==> src/rtl/mem_pkg.sv <==
// Shared definitions for the memory stage: access-size codes (funct3),
// base byte-enable patterns, the FSM state type, the captured bus request
// and small helpers for legality, byte enables and store lane replication.
package mem_pkg;

  localparam logic [2:0] MP_LB  = 3'b000;
  localparam logic [2:0] MP_LH  = 3'b001;
  localparam logic [2:0] MP_LW  = 3'b010;
  localparam logic [2:0] MP_LBU = 3'b100;
  localparam logic [2:0] MP_LHU = 3'b101;

  localparam logic [3:0] BE_BYTE = 4'b0001;
  localparam logic [3:0] BE_HALF = 4'b0011;
  localparam logic [3:0] BE_WORD = 4'b1111;

  typedef enum logic {
    ST_IDLE = 1'b0,
    ST_BUS  = 1'b1
  } state_e;

  typedef struct packed {
    logic [31:0] addr;
    logic [31:0] wdata;
    logic [3:0]  be;
    logic        we;
  } bus_req_t;

  // Code must be legal for the direction and the address naturally aligned.
  function automatic logic access_ok(input logic is_load, input logic [2:0] code,
                                     input logic [1:0] off);
    logic ok;
    ok = 1'b0;
    case (code)
      MP_LB:   ok = 1'b1;
      MP_LH:   ok = ~off[0];
      MP_LW:   ok = (off == 2'b00);
      MP_LBU:  ok = is_load;
      MP_LHU:  ok = is_load & ~off[0];
      default: ok = 1'b0;
    endcase
    return ok;
  endfunction

  function automatic logic [3:0] base_be(input logic [1:0] size);
    logic [3:0] be;
    case (size)
      2'b00:   be = BE_BYTE;
      2'b01:   be = BE_HALF;
      default: be = BE_WORD;
    endcase
    return be;
  endfunction

  // Replicate store data across all byte lanes so any enabled lane carries it.
  function automatic logic [31:0] lane_data(input logic [1:0] size, input logic [31:0] d);
    logic [31:0] w;
    case (size)
      2'b00:   w = {4{d[7:0]}};
      2'b01:   w = {2{d[15:0]}};
      default: w = d;
    endcase
    return w;
  endfunction

endpackage

==> src/rtl/mem_load_align.sv <==
// Load data alignment: shifts the read word down by the byte offset and
// truncates plus sign/zero extends according to the access code.
// Ports: rdata_i read word, off_i byte offset, code_i funct3, data_o result.
module mem_load_align
  import mem_pkg::*;
(
  input  logic [31:0] rdata_i,
  input  logic [1:0]  off_i,
  input  logic [2:0]  code_i,
  output logic [31:0] data_o
);

  logic [31:0] shifted;

  always_comb begin
    shifted = rdata_i >> {off_i, 3'b000};
    case (code_i)
      MP_LB:   data_o = {{24{shifted[7]}}, shifted[7:0]};
      MP_LH:   data_o = {{16{shifted[15]}}, shifted[15:0]};
      MP_LBU:  data_o = {24'b0, shifted[7:0]};
      MP_LHU:  data_o = {16'b0, shifted[15:0]};
      default: data_o = shifted;
    endcase
  end

endmodule

==> src/rtl/mem_stage.sv <==
// Pipeline memory stage. Non-memory ops and branches resolve in one cycle;
// legal loads/stores run a data-bus transaction in BUS state until dmem_ack
// or ACK_TIMEOUT cycles elapse. Misaligned/illegal accesses pulse misalign.
// Ports: CLK/RST_N; execute-stage inputs (alu_res, PC_i, branch_offset_i,
// store_value_i, alu_wb_en, load_flag_i, mem_en_i, branch_flag_i, rd_i,
// mem_para_i); data bus (dmem_*); write-back (wb_*); branch redirect
// (branch_take, branch_target); stall, misalign, bus_fault.
module mem_stage
  import mem_pkg::*;
#(
  parameter int unsigned ACK_TIMEOUT = 16
) (
  input  logic        CLK,
  input  logic        RST_N,
  input  logic [31:0] alu_res,
  input  logic [31:0] PC_i,
  input  logic [31:0] branch_offset_i,
  input  logic [31:0] store_value_i,
  input  logic        alu_wb_en,
  input  logic        load_flag_i,
  input  logic        mem_en_i,
  input  logic        branch_flag_i,
  input  logic [4:0]  rd_i,
  input  logic [2:0]  mem_para_i,
  output logic        dmem_req,
  output logic        dmem_we,
  output logic [31:0] dmem_addr,
  output logic [31:0] dmem_wdata,
  output logic [3:0]  dmem_be,
  input  logic        dmem_ack,
  input  logic [31:0] dmem_rdata,
  output logic        wb_en,
  output logic [4:0]  wb_rd,
  output logic [31:0] wb_data,
  output logic        branch_take,
  output logic [31:0] branch_target,
  output logic        stall,
  output logic        misalign,
  output logic        bus_fault
);

  localparam int unsigned CNT_W = (ACK_TIMEOUT > 1) ? $clog2(ACK_TIMEOUT) : 1;
  localparam logic [CNT_W-1:0] CNT_LAST = CNT_W'(ACK_TIMEOUT - 1);

  state_e            state_q, state_d;
  logic [CNT_W-1:0]  cnt_q, cnt_d;
  bus_req_t          req_q, req_d;
  logic              ld_q, ld_d;
  logic              wbreq_q, wbreq_d;
  logic [4:0]        rd_q, rd_d;
  logic [2:0]        code_q, code_d;
  logic [1:0]        off_q, off_d;
  logic              wb_en_q, wb_en_d;
  logic [4:0]        wb_rd_q, wb_rd_d;
  logic [31:0]       wb_data_q, wb_data_d;
  logic              br_take_q, br_take_d;
  logic [31:0]       br_tgt_q, br_tgt_d;
  logic              mis_q, mis_d;
  logic              fault_q, fault_d;
  logic [31:0]       ld_data;
  logic              in_bus;

  mem_load_align u_align (
    .rdata_i (dmem_rdata),
    .off_i   (off_q),
    .code_i  (code_q),
    .data_o  (ld_data)
  );

  // Next-state and registered-output logic.
  always_comb begin
    state_d   = state_q;
    cnt_d     = cnt_q;
    req_d     = req_q;
    ld_d      = ld_q;
    wbreq_d   = wbreq_q;
    rd_d      = rd_q;
    code_d    = code_q;
    off_d     = off_q;
    wb_en_d   = 1'b0;
    wb_rd_d   = wb_rd_q;
    wb_data_d = wb_data_q;
    br_take_d = 1'b0;
    br_tgt_d  = br_tgt_q;
    mis_d     = 1'b0;
    fault_d   = 1'b0;
    case (state_q)
      ST_IDLE: begin
        if (mem_en_i) begin
          if (!access_ok(load_flag_i, mem_para_i, alu_res[1:0])) begin
            mis_d = 1'b1;
          end else begin
            state_d     = ST_BUS;
            cnt_d       = '0;
            req_d.addr  = {alu_res[31:2], 2'b00};
            req_d.be    = 4'(base_be(mem_para_i[1:0]) << alu_res[1:0]);
            req_d.wdata = lane_data(mem_para_i[1:0], store_value_i);
            req_d.we    = ~load_flag_i;
            ld_d        = load_flag_i;
            wbreq_d     = alu_wb_en;
            rd_d        = rd_i;
            code_d      = mem_para_i;
            off_d       = alu_res[1:0];
          end
        end else if (branch_flag_i) begin
          br_take_d = alu_res[0];
          br_tgt_d  = PC_i + branch_offset_i;
        end else begin
          wb_en_d   = alu_wb_en && (rd_i != 5'd0);
          wb_rd_d   = rd_i;
          wb_data_d = alu_res;
        end
      end
      ST_BUS: begin
        if (dmem_ack) begin
          state_d = ST_IDLE;
          cnt_d   = '0;
          if (ld_q) begin
            wb_en_d   = wbreq_q && (rd_q != 5'd0);
            wb_rd_d   = rd_q;
            wb_data_d = ld_data;
          end
        end else if (cnt_q == CNT_LAST) begin
          state_d = ST_IDLE;
          cnt_d   = '0;
          fault_d = 1'b1;
        end else begin
          cnt_d = cnt_q + CNT_W'(1);
        end
      end
      default: state_d = ST_IDLE;
    endcase
  end

  // State and output registers.
  always_ff @(posedge CLK or negedge RST_N) begin
    if (!RST_N) begin
      state_q   <= ST_IDLE;
      cnt_q     <= '0;
      req_q     <= '0;
      ld_q      <= 1'b0;
      wbreq_q   <= 1'b0;
      rd_q      <= 5'd0;
      code_q    <= 3'd0;
      off_q     <= 2'd0;
      wb_en_q   <= 1'b0;
      wb_rd_q   <= 5'd0;
      wb_data_q <= 32'd0;
      br_take_q <= 1'b0;
      br_tgt_q  <= 32'd0;
      mis_q     <= 1'b0;
      fault_q   <= 1'b0;
    end else begin
      state_q   <= state_d;
      cnt_q     <= cnt_d;
      req_q     <= req_d;
      ld_q      <= ld_d;
      wbreq_q   <= wbreq_d;
      rd_q      <= rd_d;
      code_q    <= code_d;
      off_q     <= off_d;
      wb_en_q   <= wb_en_d;
      wb_rd_q   <= wb_rd_d;
      wb_data_q <= wb_data_d;
      br_take_q <= br_take_d;
      br_tgt_q  <= br_tgt_d;
      mis_q     <= mis_d;
      fault_q   <= fault_d;
    end
  end

  // Bus controls follow the state register so reset drops them at once.
  assign in_bus        = (state_q == ST_BUS);
  assign stall         = in_bus;
  assign dmem_req      = in_bus;
  assign dmem_we       = in_bus & req_q.we;
  assign dmem_be       = in_bus ? req_q.be : 4'b0000;
  assign dmem_addr     = req_q.addr;
  assign dmem_wdata    = req_q.wdata;
  assign wb_en         = wb_en_q;
  assign wb_rd         = wb_rd_q;
  assign wb_data       = wb_data_q;
  assign branch_take   = br_take_q;
  assign branch_target = br_tgt_q;
  assign misalign      = mis_q;
  assign bus_fault     = fault_q;

endmodule

==> config.mk <==
export PLATFORM = ihp-sg13g2
export DESIGN_NAME = mem_stage
export DESIGN_NICKNAME = d
export VERILOG_FILES = /design/src/rtl/mem_pkg.sv /design/src/rtl/mem_load_align.sv /design/src/rtl/mem_stage.sv
export SDC_FILE = /design/constraint.sdc
export NUM_CORES = 1
export LEC_CHECK = 0
export BUFFER_PORTS_ARGS = -buffer_cell sg13g2_buf_2
export CAP_MARGIN = 5
export CORE_MARGIN = 20
export CORE_UTILIZATION = 35
export DETAILED_ROUTE_END_ITERATION = 8
export MAX_ROUTING_LAYER = Metal4
export PLACE_DENSITY = 0.67
export SYNTH_ARGS = -nofsm -noshare
export SYNTH_HDL_FRONTEND = slang
export SYNTH_SLANG_ARGS = --single-unit
==> constraint.sdc <==
create_clock -name CLK -period 2.1 [get_ports CLK]
set_input_delay 0.21 -clock CLK [delete_from_list [all_inputs] [get_ports CLK]]
set_output_delay 0.21 -clock CLK [all_outputs]
set_load 0.01 [all_outputs]
* Word-level counts from Yosys, hierarchy flattened
Cells that the tools add are included.
** Word-level totals
- Bits of input ports :: 175
- Register bits :: 157
- Word-level logic and storage cells :: 99
- Output and inout bits :: 144
** Cells by class
- $add $sub $neg :: 2
- Equality and inequality tests :: 15
- Multiplexer cells :: 44
- Shift operators :: 2
- Reduce and logical (&&, ||, !) cells :: 12
- Bitwise operators :: 6
** Operators by type and width (number)
- $mux W32 :: 4
- $pmux W32 S2 :: 2
- $pmux W32 S4 :: 1
- $add A32 B32 Y32 :: 1
- $mux W4 :: 8
- $shr A32 B5 Y32 :: 1
- $mux W5 :: 4
- $mux W1 :: 19
- $pmux W4 S2 :: 2
- $eq A3 B3 Y1 const B :: 4
- $ne A2 B2 Y1 const B :: 5
- $pmux W5 S2 :: 1
- $reduce_bool A5 Y1 :: 2
- $eq A3 B1 Y1 const B :: 2
- $logic_not A3 Y1 :: 2
- $reduce_and A3 Y1 :: 2
- $pmux W1 S5 :: 1
- $add A4 B1 Y4 const B :: 1
- $eq A4 B4 Y1 const B :: 1
- $logic_not A2 Y1 :: 2
- $not A1 Y1 :: 4
- $pmux W1 S2 :: 2
- $reduce_and A4 Y1 :: 1
- $shl A4 B2 Y4 :: 1
- 6 further kinds :: 8

* Longest topological paths before layout
Gate-level depths: netlist of run 1.
- Depth in word-level cells :: 9
- Depth in mapped cells :: 14
- Mapped depth without buffers :: 12

* Modules after synthesis
A second synthesis of run 1 with hierarchy kept.
** Unflattened totals
- Cells, all modules :: 1116
- Area, all modules :: 16973.5 µm²
** Modules (own cells, without submodules)
- mem_stage :: cells each 988, area an instance 15658.1 µm², times used 1
- mem_load_align :: cells each 128, area an instance 1315.4 µm², times used 1

* Least setup slack after synthesis of run 1
Ideal clock, no wire load.
- Path type :: input -> register
- From :: in branch_offset_i[0]
- To :: reg br_tgt_q[20] (netlist: branch_target[20])
- Stages :: 12
- Required time :: 1.974 ns
- Data arrival time :: 1.741 ns
- Buffers on the path :: 0
- Setup slack :: 0.232 ns
- Cells stage by stage :: a21o_1 -> a21oi_2 -> a221oi_1 -> a221oi_1 -> o21ai_1 -> a221oi_1 -> a21oi_2 -> o21ai_1 -> nand3_1 -> a21oi_2 -> xnor2_1 -> o21ai_1
** On the way
- Word-level cells in the longest chain between the ends :: 1
** Ends and longest elaborated chain
- start, declared :: line mem_stage.sv:17 : input logic [31:0] branch_offset_i,
- $add A32 B32 Y32 :: line mem_stage.sv:107 : br_tgt_d = PC_i + branch_offset_i;
- end signal, assigned :: line mem_stage.sv:166 : br_tgt_q <= br_tgt_d;
- end, declared :: line mem_stage.sv:57 : logic [31:0] br_tgt_q, br_tgt_d;
No other way between the ends.
A chain may end at the register's enable or synchronous reset.

* Worst setup path in the final report of run 1
Ends and elaborated chain as after synthesis.

==> flow_metrics.py, run 1 <==
metrics = {
    "yosys": {
        "ys_ff_latch": 157,
        "yosysMostFrequentCell": "o21ai_1",
        "synth_cell_types": 30,
        "syn-cell-area_sq_um": 16400,
        "synth_area_leaders": "dfrbpq_1 47%, o21ai_1 10%, nand2_1 6.9%",
        "synth-main-ff-cell": "dfrbpq_1",
        "synth.avg_cell_area_sq_um": 15.4,
        "yosys.area.top_type_share_pct": 47.0,
        "synth_area_leader_cell": "dfrbpq_1",
        "ys_seq_area_share_pct": 47.0,
        "synth_cells": 1064,
        "yosys_warnings": 1,
        "netlist_top_cells_count": "186 x o21ai_1, 157 x dfrbpq_1, 155 x nand2_1, 130 x buf_1, 80 x a21oi_1",
    },
    "setup_path": {
        "crit_path_start_kind": "input port",
        "ff2ff_setup_slack_ps": 530,
        "worstPathRequired_ps": 2340,
        "cp_top_family": "compound AO/OA/AOI/OAI gates",
        "path_buf_inv": 2,
        "cp.arrival_ps": 2000,
        "cp_slowest_stage_delay_ps": 240,
        "slowest_stage": "a221oi_1",
        "path_cells": "buf_2 -> a21o_1 -> a21oi_2 -> a221oi_1 -> a221oi_1 -> o21ai_1 -> a221oi_1 -> buf_2 -> a21oi_2 -> o21ai_1 -> nand3_1 -> a21oi_2 -> xnor2_1 -> o21ai_1",
        "crit_fanout": 4,
        "cp-end-kind": "register",
        "setup.worst_path.class": "in -> reg",
    },
    "cells_and_area": {
        "area.growth.synth_to_final_pct": 26.7,
        "drive_gt1_share_pct": 26.5,
        "antenna_cells": 0,
        "n_fill_cell": 2770,
        "final_cell_area_sq_um": 20700,
        "layout.nets": 1595,
        "finalNonFillerCells": 1421,
    },
    "timing": {
        "setup_viol": 0,
        "finalHoldViolCount": 0,
        "worst_slew_pin_slew_ps": 332,
        "finalCritPeriodShare_pct": 83.7,
        "hold_ws_ps": 43.0,
        "fmax_ghz": 0.569,
        "rsz0062_at_grt": "false",
        "min_period_ps": 1760,
        "fin_ws_ps": 343,
        "drv_slew": 0,
        "worst_clock_skew_ps": 12.2,
        "drv_fanout": 1,
        "relSlewSlack_pct": 86.8,
    },
    "place": {
        "dpl-instance-area_sq_um": 19100,
        "pre_cts_ws_ps": -4.29,
        "gp_congestion": 0.715,
        "dpl.hpwl_microns": 36100,
        "io_buffers": 316,
        "dp_cells": 1363,
    },
    "power": {
        "pwr-share-seq_pct": 49.7,
        "p_leak_nw": 1700,
        "power_switching_mw": 2.50,
        "ir_worst_vdd_uv": 16400,
        "clockPowerShare_pct": 30.3,
        "power.density_nw_per_um2": 523,
        "switching_share_pct": 23.1,
        "share_comb_of_total_power_pct": 20.0,
        "p_int_mw": 8.34,
    },
    "die": {
        "rows": 56,
        "taps": 0,
        "dieArea_sq_um": 65600,
        "ioPinCount": 319,
        "die_height_microns": 256,
        "design.core.area_sq_um": 45700,
        "initial_core_util_pct": 35.8,
        "fp.dieW_microns": 256,
    },
    "clocking": {
        "cts_buffers": 49,
        "cts_setup_buffers": 0,
        "ctsHtreeMaxLevel": 5,
        "cts_tree": "done",
        "clock_sinks": 157,
        "cts_buffer_depth": 3,
        "clockRootBuffer": "buf_8",
        "clk_pin_slew_ps": 30,
        "clk_latency_ps": 370,
    },
    "detailed_routing": {
        "dr_total_vias": 8353,
        "final_antenna_net_count": 0,
        "drt_iter0_drc": 305,
        "vias_per_cell": 5.88,
        "dr.pass1.iters": 4,
        "avgRoutedWirePerCell_microns": 30.4,
        "drt-total-wl_microns": 43300,
        "route.detailed.drc": 0,
    },
    "global_routing": {
        "grt-ovfl-total": 0,
        "grt_usage_pct": 11.8,
        "grt_max_degree": 17,
        "grt_pass1_vias": 8683,
        "grt_pass1_wl_microns": 63600,
        "grt_antenna_before_repair": 0,
    },
    "status": {
        "status": "finished with violations",
        "violations": "max-fanout violations",
    },
    "worst_hold_path": {
        "hold_class": "in -> reg",
    },
    "flow_run": {
        "drv_cap": 0,
    },
}
[kinds of logic after synthesis]
kind of cell	count (synthesis)	share of synthesized area, %
AOI/OAI and AO/OA	317	18.6
and+or+nand+nor	311	15.5
DFF	157	47.0
buffers and inverters	156	6.73
xor gates and xnor gates	65	5.77
muxes	57	6.32
other	1	0.0444
[metal layers]
metal	GRT usage (%)	wire length (microns)	vias to the layer above
Metal1	-	-	4397
Metal2	20.6	22300	3832
Metal3	14.1	20100	124
Metal4	0.160	879	0
Metal5	-	0	-
[area by class of cell]
cell class	instances	area, sq um	share of cell area [%]
Clock buffer	49	1500	7.26
Tie cell	2	14.5	0.0700
Sequential cell	157	7690	37.1
Timing Repair Buffer	437	3810	18.4
Clock inverter	3	16.3	0.0788
Multi-Input combinational cell	750	7560	36.5
Inverter	23	125	0.604
[power by group through the flow]
stage	clock network, mW	registers [mW]	logic (mW)
floorplan	0	5.39	1.17
global placement	0	5.40	2.15
detailed placement	0	5.42	2.18
global route	3.46	5.46	2.40
CTS	3.33	5.40	2.19
finish	3.28	5.39	2.17
[state kept, by name, summed over array words and instances, names as in the netlist, 4 cells and up]
| signal | flops |
|---|---|
| dmem_addr | 30 |
| rd_q | 5 |
| wb_data | 32 |
| cnt_q | 4 |
| wb_rd | 5 |
| branch_target | 32 |
| dmem_wdata | 32 |
| req_q | 5 |
[timing repair]
action	CTS	global route
hold buffers	4	2
endpoints found under the setup margin	0	0
resized for setup	0	0
hold endpoints to repair	4	2
[worst paths after layout]
path	from	endpoint	cells past startpoint
setup / recovery	branch_offset_i[0]	branch_target[20]	14
hold / removal	alu_res[26]	dmem_addr[26]	2
setup reg to reg	off_q[1]	wb_data[19]	11
hold reg to reg	req_q[0]	req_q[0]	2
max in group asynchronous	RST_N	wb_en	4
min in group asynchronous	RST_N	dmem_wdata[13]	2
[metrics by stage]
step	utilization (%)	total power, mW	setup TNS [ps]
floorplan	-	6.56	0
global placement	41.8	7.56	0
detailed placement	41.8	7.61	-4.29
CTS	45.3	10.9	0
global route	45.3	11.3	0
finish	45.3	10.8	0
[cell usage in the layout, fill, tap and decap left out, types with 19 or more instances in the layout]
cell,n
buf_2,323
o21ai_1,186
dfrbpq_1,157
nand2_1,155
buf_1,108
a21oi_1,80
mux2_1,57
xnor2_1,52
nor2b_1,34
nor2_1,34
buf_8,33
and2_1,29
inv_1,26
a21o_1,20
a22oi_1,19
Power figures use the tool's default switching activity.
==> run 2, diff against run 1 <==
--- a/config.mk
+++ b/config.mk
@@ -5,13 +5,14 @@
 export SDC_FILE = /design/constraint.sdc
 export NUM_CORES = 1
 export LEC_CHECK = 0
+export ABC_AREA = 1
 export BUFFER_PORTS_ARGS = -buffer_cell sg13g2_buf_2
 export CAP_MARGIN = 5
 export CORE_MARGIN = 20
 export CORE_UTILIZATION = 35
 export DETAILED_ROUTE_END_ITERATION = 8
 export MAX_ROUTING_LAYER = Metal4
-export PLACE_DENSITY = 0.67
+export PLACE_DENSITY = 0.69
 export SYNTH_ARGS = -nofsm -noshare
 export SYNTH_HDL_FRONTEND = slang
 export SYNTH_SLANG_ARGS = --single-unit
==> constraint.sdc (replaced) <==
create_clock -name CLK -period 1.6 [get_ports CLK]
set_input_delay 0.16 -clock CLK [delete_from_list [all_inputs] [get_ports CLK]]
set_output_delay 0.16 -clock CLK [all_outputs]
set_load 0.01 [all_outputs]
==> run 2 against run 1 <==
The run ends with max-fanout violations, negative setup slack unresolved. Cell count is 21% higher. Global-route usage is 0.92 points higher. Die area hardly changed. Count of clock-buffer cells in the layout stayed put. Worst setup slack worse by 620 ps. Register-to-register slack worse by 300 ps. Core utilization is 4.5 points higher. Non-clock buffer count is 170 higher. Clock skew is 5.1 ps higher. Routed wire length is 6.0% higher. Largest cell class unchanged. Highest routed layer unchanged.
==> flow_metrics.py, run 2 <==
metrics = {
    "power": {
        "finalPower_mw": 14.3,
        "pwr-share-seq_pct": 48.4,
        "power_switching_mw": 3.35,
        "switching_share_pct": 23.3,
        "clockPowerShare_pct": 30.3,
        "share_comb_of_total_power_pct": 21.3,
        "p_leak_nw": 1610,
        "power.density_nw_per_um2": 632,
        "p_int_mw": 11.0,
        "ir_worst_vdd_uv": 11300,
    },
    "global_routing": {
        "grt-ovfl-total": 0,
        "metal4_usage_pct": 1.05,
        "grt_pass1_wl_microns": 69000,
        "use_metal2_pct": 22.5,
        "grt_max_degree": 17,
        "grt_pass1_vias": 9797,
        "grt_antenna_before_repair": 0,
        "grt_usage_pct": 12.8,
        "grt-busiest-layer": "Metal2",
        "use_metal3_pct": 14.3,
    },
    "detailed_routing": {
        "avgRoutedWirePerCell_microns": 26.6,
        "drt_iter0_drc": 392,
        "dr_total_vias": 9336,
        "final_antenna_net_count": 0,
        "vias_per_cell": 5.41,
        "route.detailed.drc": 0,
        "drt-total-wl_microns": 45900,
        "dr.pass1.iters": 4,
    },
    "setup_path": {
        "worstPathRequired_ps": 1850,
        "cp_slowest_stage_delay_ps": 110,
        "setup.worst_path.class": "in -> reg",
        "timing.rr.start": "off_q[0]",
        "cp_common_cell": "nand2_2",
        "crit_start": "branch_offset_i[0]",
        "cp.arrival_ps": 2120,
        "crit_fanout": 2,
        "slowest_stage": "nand3_1",
        "cp-end-kind": "register",
        "crit_path_start_kind": "input port",
    },
    "die": {
        "fp.dieW_microns": 256,
        "rows": 56,
        "ioPinCount": 319,
        "die_height_microns": 256,
        "dieArea_sq_um": 65600,
        "design.core.area_sq_um": 45600,
        "initial_core_util_pct": 35.8,
        "taps": 0,
    },
    "cells_and_area": {
        "mostFrequentLayoutCells": "336 x buf_2, 208 x buf_1, 203 x nand2_1, 157 x dfrbpq_1, 146 x inv_1",
        "drive_gt1_share_pct": 26.8,
        "utilization_pct": 49.8,
        "area.growth.synth_to_final_pct": 38.9,
        "layout.nets": 1900,
        "mostFrequentLayoutCell": "buf_2",
        "antenna_cells": 0,
    },
    "status": {
        "violations": "max-fanout violations, negative setup slack",
        "status": "finished with violations",
    },
    "clocking": {
        "clockRootBuffer": "buf_8",
        "cts_buffer_depth": 3,
        "clk_latency_ps": 380,
        "clock_sinks": 157,
        "cts_buffers": 49,
        "ctsHtreeMaxLevel": 5,
        "clk_pin_slew_ps": 30,
        "cts_tree": "done",
    },
    "yosys": {
        "synth.avg_cell_area_sq_um": 13.8,
        "yosysMostFrequentCell": "nand2_1",
        "syn-cell-area_sq_um": 16300,
        "synth-main-ff-cell": "dfrbpq_1",
        "ys_seq_area_share_pct": 47.1,
        "yosys_warnings": 1,
        "synth_cells": 1184,
        "synth_cell_types": 30,
        "synth_area_leaders": "dfrbpq_1 47%, nand2_1 9.1%, a21oi_1 6.5%",
        "ys_ff_latch": 157,
        "yosys.area.top_type_share_pct": 47.1,
        "synth_area_leader_cell": "dfrbpq_1",
        "netlist_top_cells_count": "205 x nand2_1, 157 x dfrbpq_1, 145 x inv_1, 118 x a21oi_1, 116 x buf_1",
    },
    "timing": {
        "fin_ws_ps": -275,
        "drv_slew": 0,
        "finalHoldViolCount": 0,
        "worst_clock_skew_ps": 17.4,
        "rsz0062_at_grt": "true",
        "setup_viol": 10,
        "finalCritPeriodShare_pct": 117,
        "drv_fanout": 1,
        "fmax_ghz": 0.533,
        "min_period_ps": 1880,
        "worst_slew_pin_slew_ps": 384,
        "relSlewSlack_pct": 84.7,
    },
    "place": {
        "io_buffers": 316,
        "dpl.hpwl_microns": 36100,
        "gp_congestion": 0.734,
    },
    "flow_run": {
        "drv_cap": 0,
    },
    "worst_hold_path": {
        "hold_class": "in -> reg",
        "hp-start": "alu_res[28]",
    },
}
-- run 2: power groups by stage --
stage	Combinational (mW)	Sequential, mW	Clock, mW
6_report	3.05	6.95	4.34
5_1_grt	3.37	7.04	4.60
4_1_cts	3.06	6.96	4.39
3_5_place_dp	2.90	6.98	0
3_3_place_gp	2.85	6.97	0
2_1_floorplan	1.54	6.96	0
-- run 2: worst paths after layout --
kind	to	slack (ps)	depth (start not counted)
setup / recovery	branch_target[30]	-280	35
hold / removal	dmem_addr[28]	10	3
setup reg to reg	wb_data[22]	230	10
hold reg to reg	dmem_wdata[3]	300	2
max in group asynchronous	wb_data[20]	1000	4
min in group asynchronous	branch_target[4]	190	2
-- run 2: layer usage --
metal | vias up | wire length, microns | share of wire [%]
Metal4 | 0 | 2270 | 4.9
Metal2 | 4195 | 23800 | 52
Metal1 | 4898 | - | -
Metal3 | 243 | 19800 | 43
Metal5 | - | 0 | 0
-- run 2: logic make-up after synthesis --
group,synth area share [%]
simple gates,23.6
buf+inv,10.4
compound gates,12.6
flops,47.1
xor+xnor,2.84
mux,3.55
other cells,0.0444
-- run 2: layout make-up --
class,count,area (sq um)
clock buffer,49,1500
tie,2,14.5
sequential,157,7690
clock inverter,3,16.3
multi-input combinational,759,6970
fill,2595,22900
timing repair buffer,607,5680
inverter,149,826
-- run 2: per-stage QoR --
stage / std cells / cell area, sq um / hold slack [ps] / TNS, ps / setup WS [ps]
2_1_floorplan: 1185 / 16400 / 232 / -2320 / -408
3_3_place_gp: 1560 / 19700 / 283 / -4430 / -528
3_5_place_dp: 1560 / 19700 / 291 / -5470 / -607
4_1_cts: 1747 / 22800 / 2.03 / -1400 / -188
5_1_grt: 1726 / 22700 / 16.0 / -4040 / -477
6_report: 1726 / 22700 / 14.9 / -1810 / -275
-- run 2: critical path: cells and delay by family --
kind            cells  cell delay [ps]
compound gates      1               70
buf+inv             2               80
simple gates       32             1850
-- run 2: timing repair --
action,in CTS,in global routing
endpoints found under the setup margin,7,56
resized for setup,7,22
pin swaps,4,13
setup buffers,86,18
hold endpoints to repair,55,0
hold buffers,50,0
==> run 3, diff against run 2 <==
--- a/config.mk
+++ b/config.mk
@@ -5,14 +5,13 @@
 export SDC_FILE = /design/constraint.sdc
 export NUM_CORES = 1
 export LEC_CHECK = 0
-export ABC_AREA = 1
-export BUFFER_PORTS_ARGS = -buffer_cell sg13g2_buf_2
+export BUFFER_PORTS_ARGS = -buffer_cell sg13g2_buf_4
 export CAP_MARGIN = 5
 export CORE_MARGIN = 20
 export CORE_UTILIZATION = 35
 export DETAILED_ROUTE_END_ITERATION = 8
 export MAX_ROUTING_LAYER = Metal4
-export PLACE_DENSITY = 0.69
+export PLACE_DENSITY_LB_ADDON = 0.25
 export SYNTH_ARGS = -nofsm -noshare
 export SYNTH_HDL_FRONTEND = slang
 export SYNTH_SLANG_ARGS = --single-unit
==> run 3 against run 2 <==
The run ends with max-fanout violations unresolved. Combinational power increased by 17%. Via count decreased by 5.1%. Routed wire length increased by 0.12%. Sequential power increased by 2%. Global-route usage decreased by 0.15 points. Highest routed layer unchanged.
==> flow_metrics.py, run 3 (synthesized netlist as in run 1, its figures left out) <==
metrics = {
    "status": {
        "status": "finished with violations",
        "violations": "max-fanout violations",
    },
    "timing": {
        "finalCritPeriodShare_pct": 97.7,
        "rsz0062_at_grt": "true",
        "worst_slew_pin_slew_ps": 336,
        "min_period_ps": 1560,
        "worst_clock_skew_ps": 13.5,
        "fin_tns_setup_ps": 0,
        "drv_slew": 0,
        "fin_ws_ps": 36.7,
        "drv_fanout": 1,
        "finalHoldViolCount": 0,
        "relSlewSlack_pct": 86.6,
        "setup_viol": 0,
        "fmax_ghz": 0.640,
    },
    "global_routing": {
        "grt_pass1_wl_microns": 68100,
        "grt-busiest-layer": "Metal2",
        "use_metal3_pct": 15.6,
        "use_metal2_pct": 21.4,
        "grt_antenna_before_repair": 0,
        "grt_pass1_vias": 9507,
        "grt_usage_pct": 12.6,
        "metal4_usage_pct": 0,
        "grt_max_degree": 17,
        "grt-ovfl-total": 0,
    },
    "clocking": {
        "ctsHtreeMaxLevel": 5,
        "clock_sinks": 157,
        "cts_buffers": 49,
        "clk_latency_ps": 380,
        "cts_tree": "done",
        "clockRootBuffer": "buf_8",
        "clk_pin_slew_ps": 30,
        "cts_buffer_depth": 3,
    },
    "place": {
        "pre_cts_ws_ps": -358,
        "gp_congestion": 0.737,
        "dp_cells": 1473,
        "io_buffers": 316,
        "dpl.hpwl_microns": 37600,
    },
    "power": {
        "p_leak_nw": 1550,
        "ir_worst_vdd_uv": 12200,
        "finalPower_mw": 15.0,
        "power.density_nw_per_um2": 613,
    },
    "cells_and_area": {
        "layout.nets": 1774,
        "area.growth.synth_to_final_pct": 49.5,
        "utilization_pct": 53.5,
        "finalNonFillerCells": 1600,
        "drive_gt1_share_pct": 24.9,
        "antenna_cells": 0,
        "mostFrequentLayoutCell": "buf_4",
        "mostFrequentLayoutCells": "320 x buf_4, 209 x buf_1, 186 x o21ai_1, 157 x dfrbpq_1, 154 x nand2_1",
    },
    "setup_path": {
        "cp_slowest_stage_delay_ps": 210,
        "worst_r2r_path_depth": 10,
        "path_buf_inv": 2,
        "ff2ff_setup_slack_ps": 250,
        "crit_path_start_kind": "input port",
        "cp_top_family": "compound AO/OA/AOI/OAI gates",
        "slowest_stage": "a221oi_1",
        "timing.rr.start": "off_q[1]",
        "crit_fanout": 4,
        "setup.worst_path.class": "in -> reg",
        "cp.arrival_ps": 1810,
        "r2r-end": "wb_data[20]",
        "worstPathRequired_ps": 1840,
        "cp-end-kind": "register",
        "path_cells": "buf_16 -> a21o_1 -> a21oi_2 -> a221oi_1 -> a221oi_1 -> o21ai_1 -> a221oi_1 -> buf_2 -> a21oi_2 -> o21ai_1 -> nand3_1 -> a21oi_2 -> xnor2_1 -> o21ai_1",
    },
    "die": {
        "ioPinCount": 319,
        "rows": 56,
        "dieArea_sq_um": 65600,
        "initial_core_util_pct": 35.8,
        "die_height_microns": 256,
        "taps": 0,
        "design.core.area_sq_um": 45700,
        "fp.dieW_microns": 256,
    },
    "worst_hold_path": {
        "hp-start": "store_value_i[17]",
        "hold_class": "in -> reg",
        "whs_path_depth": 3,
        "holdPathEnd": "dmem_wdata[17]",
    },
    "detailed_routing": {
        "dr_total_vias": 8864,
        "dr.pass1.iters": 4,
        "drt-total-wl_microns": 45900,
        "route.detailed.drc": 0,
        "avgRoutedWirePerCell_microns": 28.7,
        "vias_per_cell": 5.54,
        "final_antenna_net_count": 0,
        "dr_wl_metal4_microns": 449,
        "wl_metal2_microns": 23400,
        "drt_iter0_drc": 302,
        "wl_metal3_microns": 22000,
    },
    "flow_run": {
        "drv_cap": 0,
    },
}
[run 3: changes by cell type in the layout (fill, tap and decap cells not counted), moves of 25 or more]
cell | previous run | this run
a21oi_1 | 117 | 78
nand2_2 | 47 | 1
o21ai_1 | 76 | 186
mux2_1 | 32 | 57
buf_2 | 336 | 15
inv_1 | 146 | 26
buf_4 | 2 | 320
xnor2_1 | 14 | 52
nand3_1 | 55 | 13
nor2_1 | 107 | 34
nor2b_1 | 3 | 33
nand2_1 | 203 | 154
and2_1 | 3 | 29
[run 3: cell type report]
| cell class | instances | area, sq um |
|---|---|---|
| Fill cell | 2535 | 21300 |
| Clock buffer | 49 | 1500 |
| Sequential cell | 157 | 7690 |
| Clock inverter | 3 | 16.3 |
| Multi-Input combinational cell | 750 | 7600 |
| Timing Repair Buffer | 616 | 7520 |
| Inverter | 23 | 125 |
| Tie cell | 2 | 14.5 |
[run 3: how the worst max path moves through the flow]
stage / from / to / slack [ps] / cells after the start
6_report: branch_offset_i[0] / branch_target[20] / 40 / 14
3_3_place_gp: PC_i[8] / branch_target[31] / -270 / 13
4_1_cts: branch_offset_i[0] / branch_target[20] / 40 / 14
2_1_floorplan: branch_offset_i[0] / branch_target[20] / -160 / 12
5_1_grt: branch_offset_i[0] / branch_target[20] / -80 / 14
3_5_place_dp: branch_offset_i[0] / branch_target[20] / -360 / 14
[run 3: worst min-delay path: cells and delay by family]
kind                   cells  cell delay, ps
buffers and inverters      1              60
AO/OA/AOI/OAI              2             130
[run 3: metal layers]
metal,share of wire [%],up-vias
Metal5,0,-
Metal4,0.98,0
Metal3,48,84
Metal2,51,4014
Metal1,-,4766
[run 3: per-stage QoR]
stage	hold WS (ps)	area [sq um]
2_1_floorplan	241	16400
3_3_place_gp	271	21700
3_5_place_dp	278	21700
4_1_cts	6.89	24300
6_report	30.1	24500
5_1_grt	0.409	24500
[run 3: repair_timing]
item | 4_1_cts | 5_1_grt
setup buffers | 0 | 6
hold endpoints to repair | 84 | 5
gates resized for setup | 1 | 7
hold buffers | 64 | 5
pin swaps | 0 | 7
endpoints found under the setup margin | 1 | 10
[run 3: report_power, final]
group	switching [mW]	internal (mW)
clock network	1.37	2.97
registers	0.410	6.68
logic	1.63	1.95
total	3.41	11.6
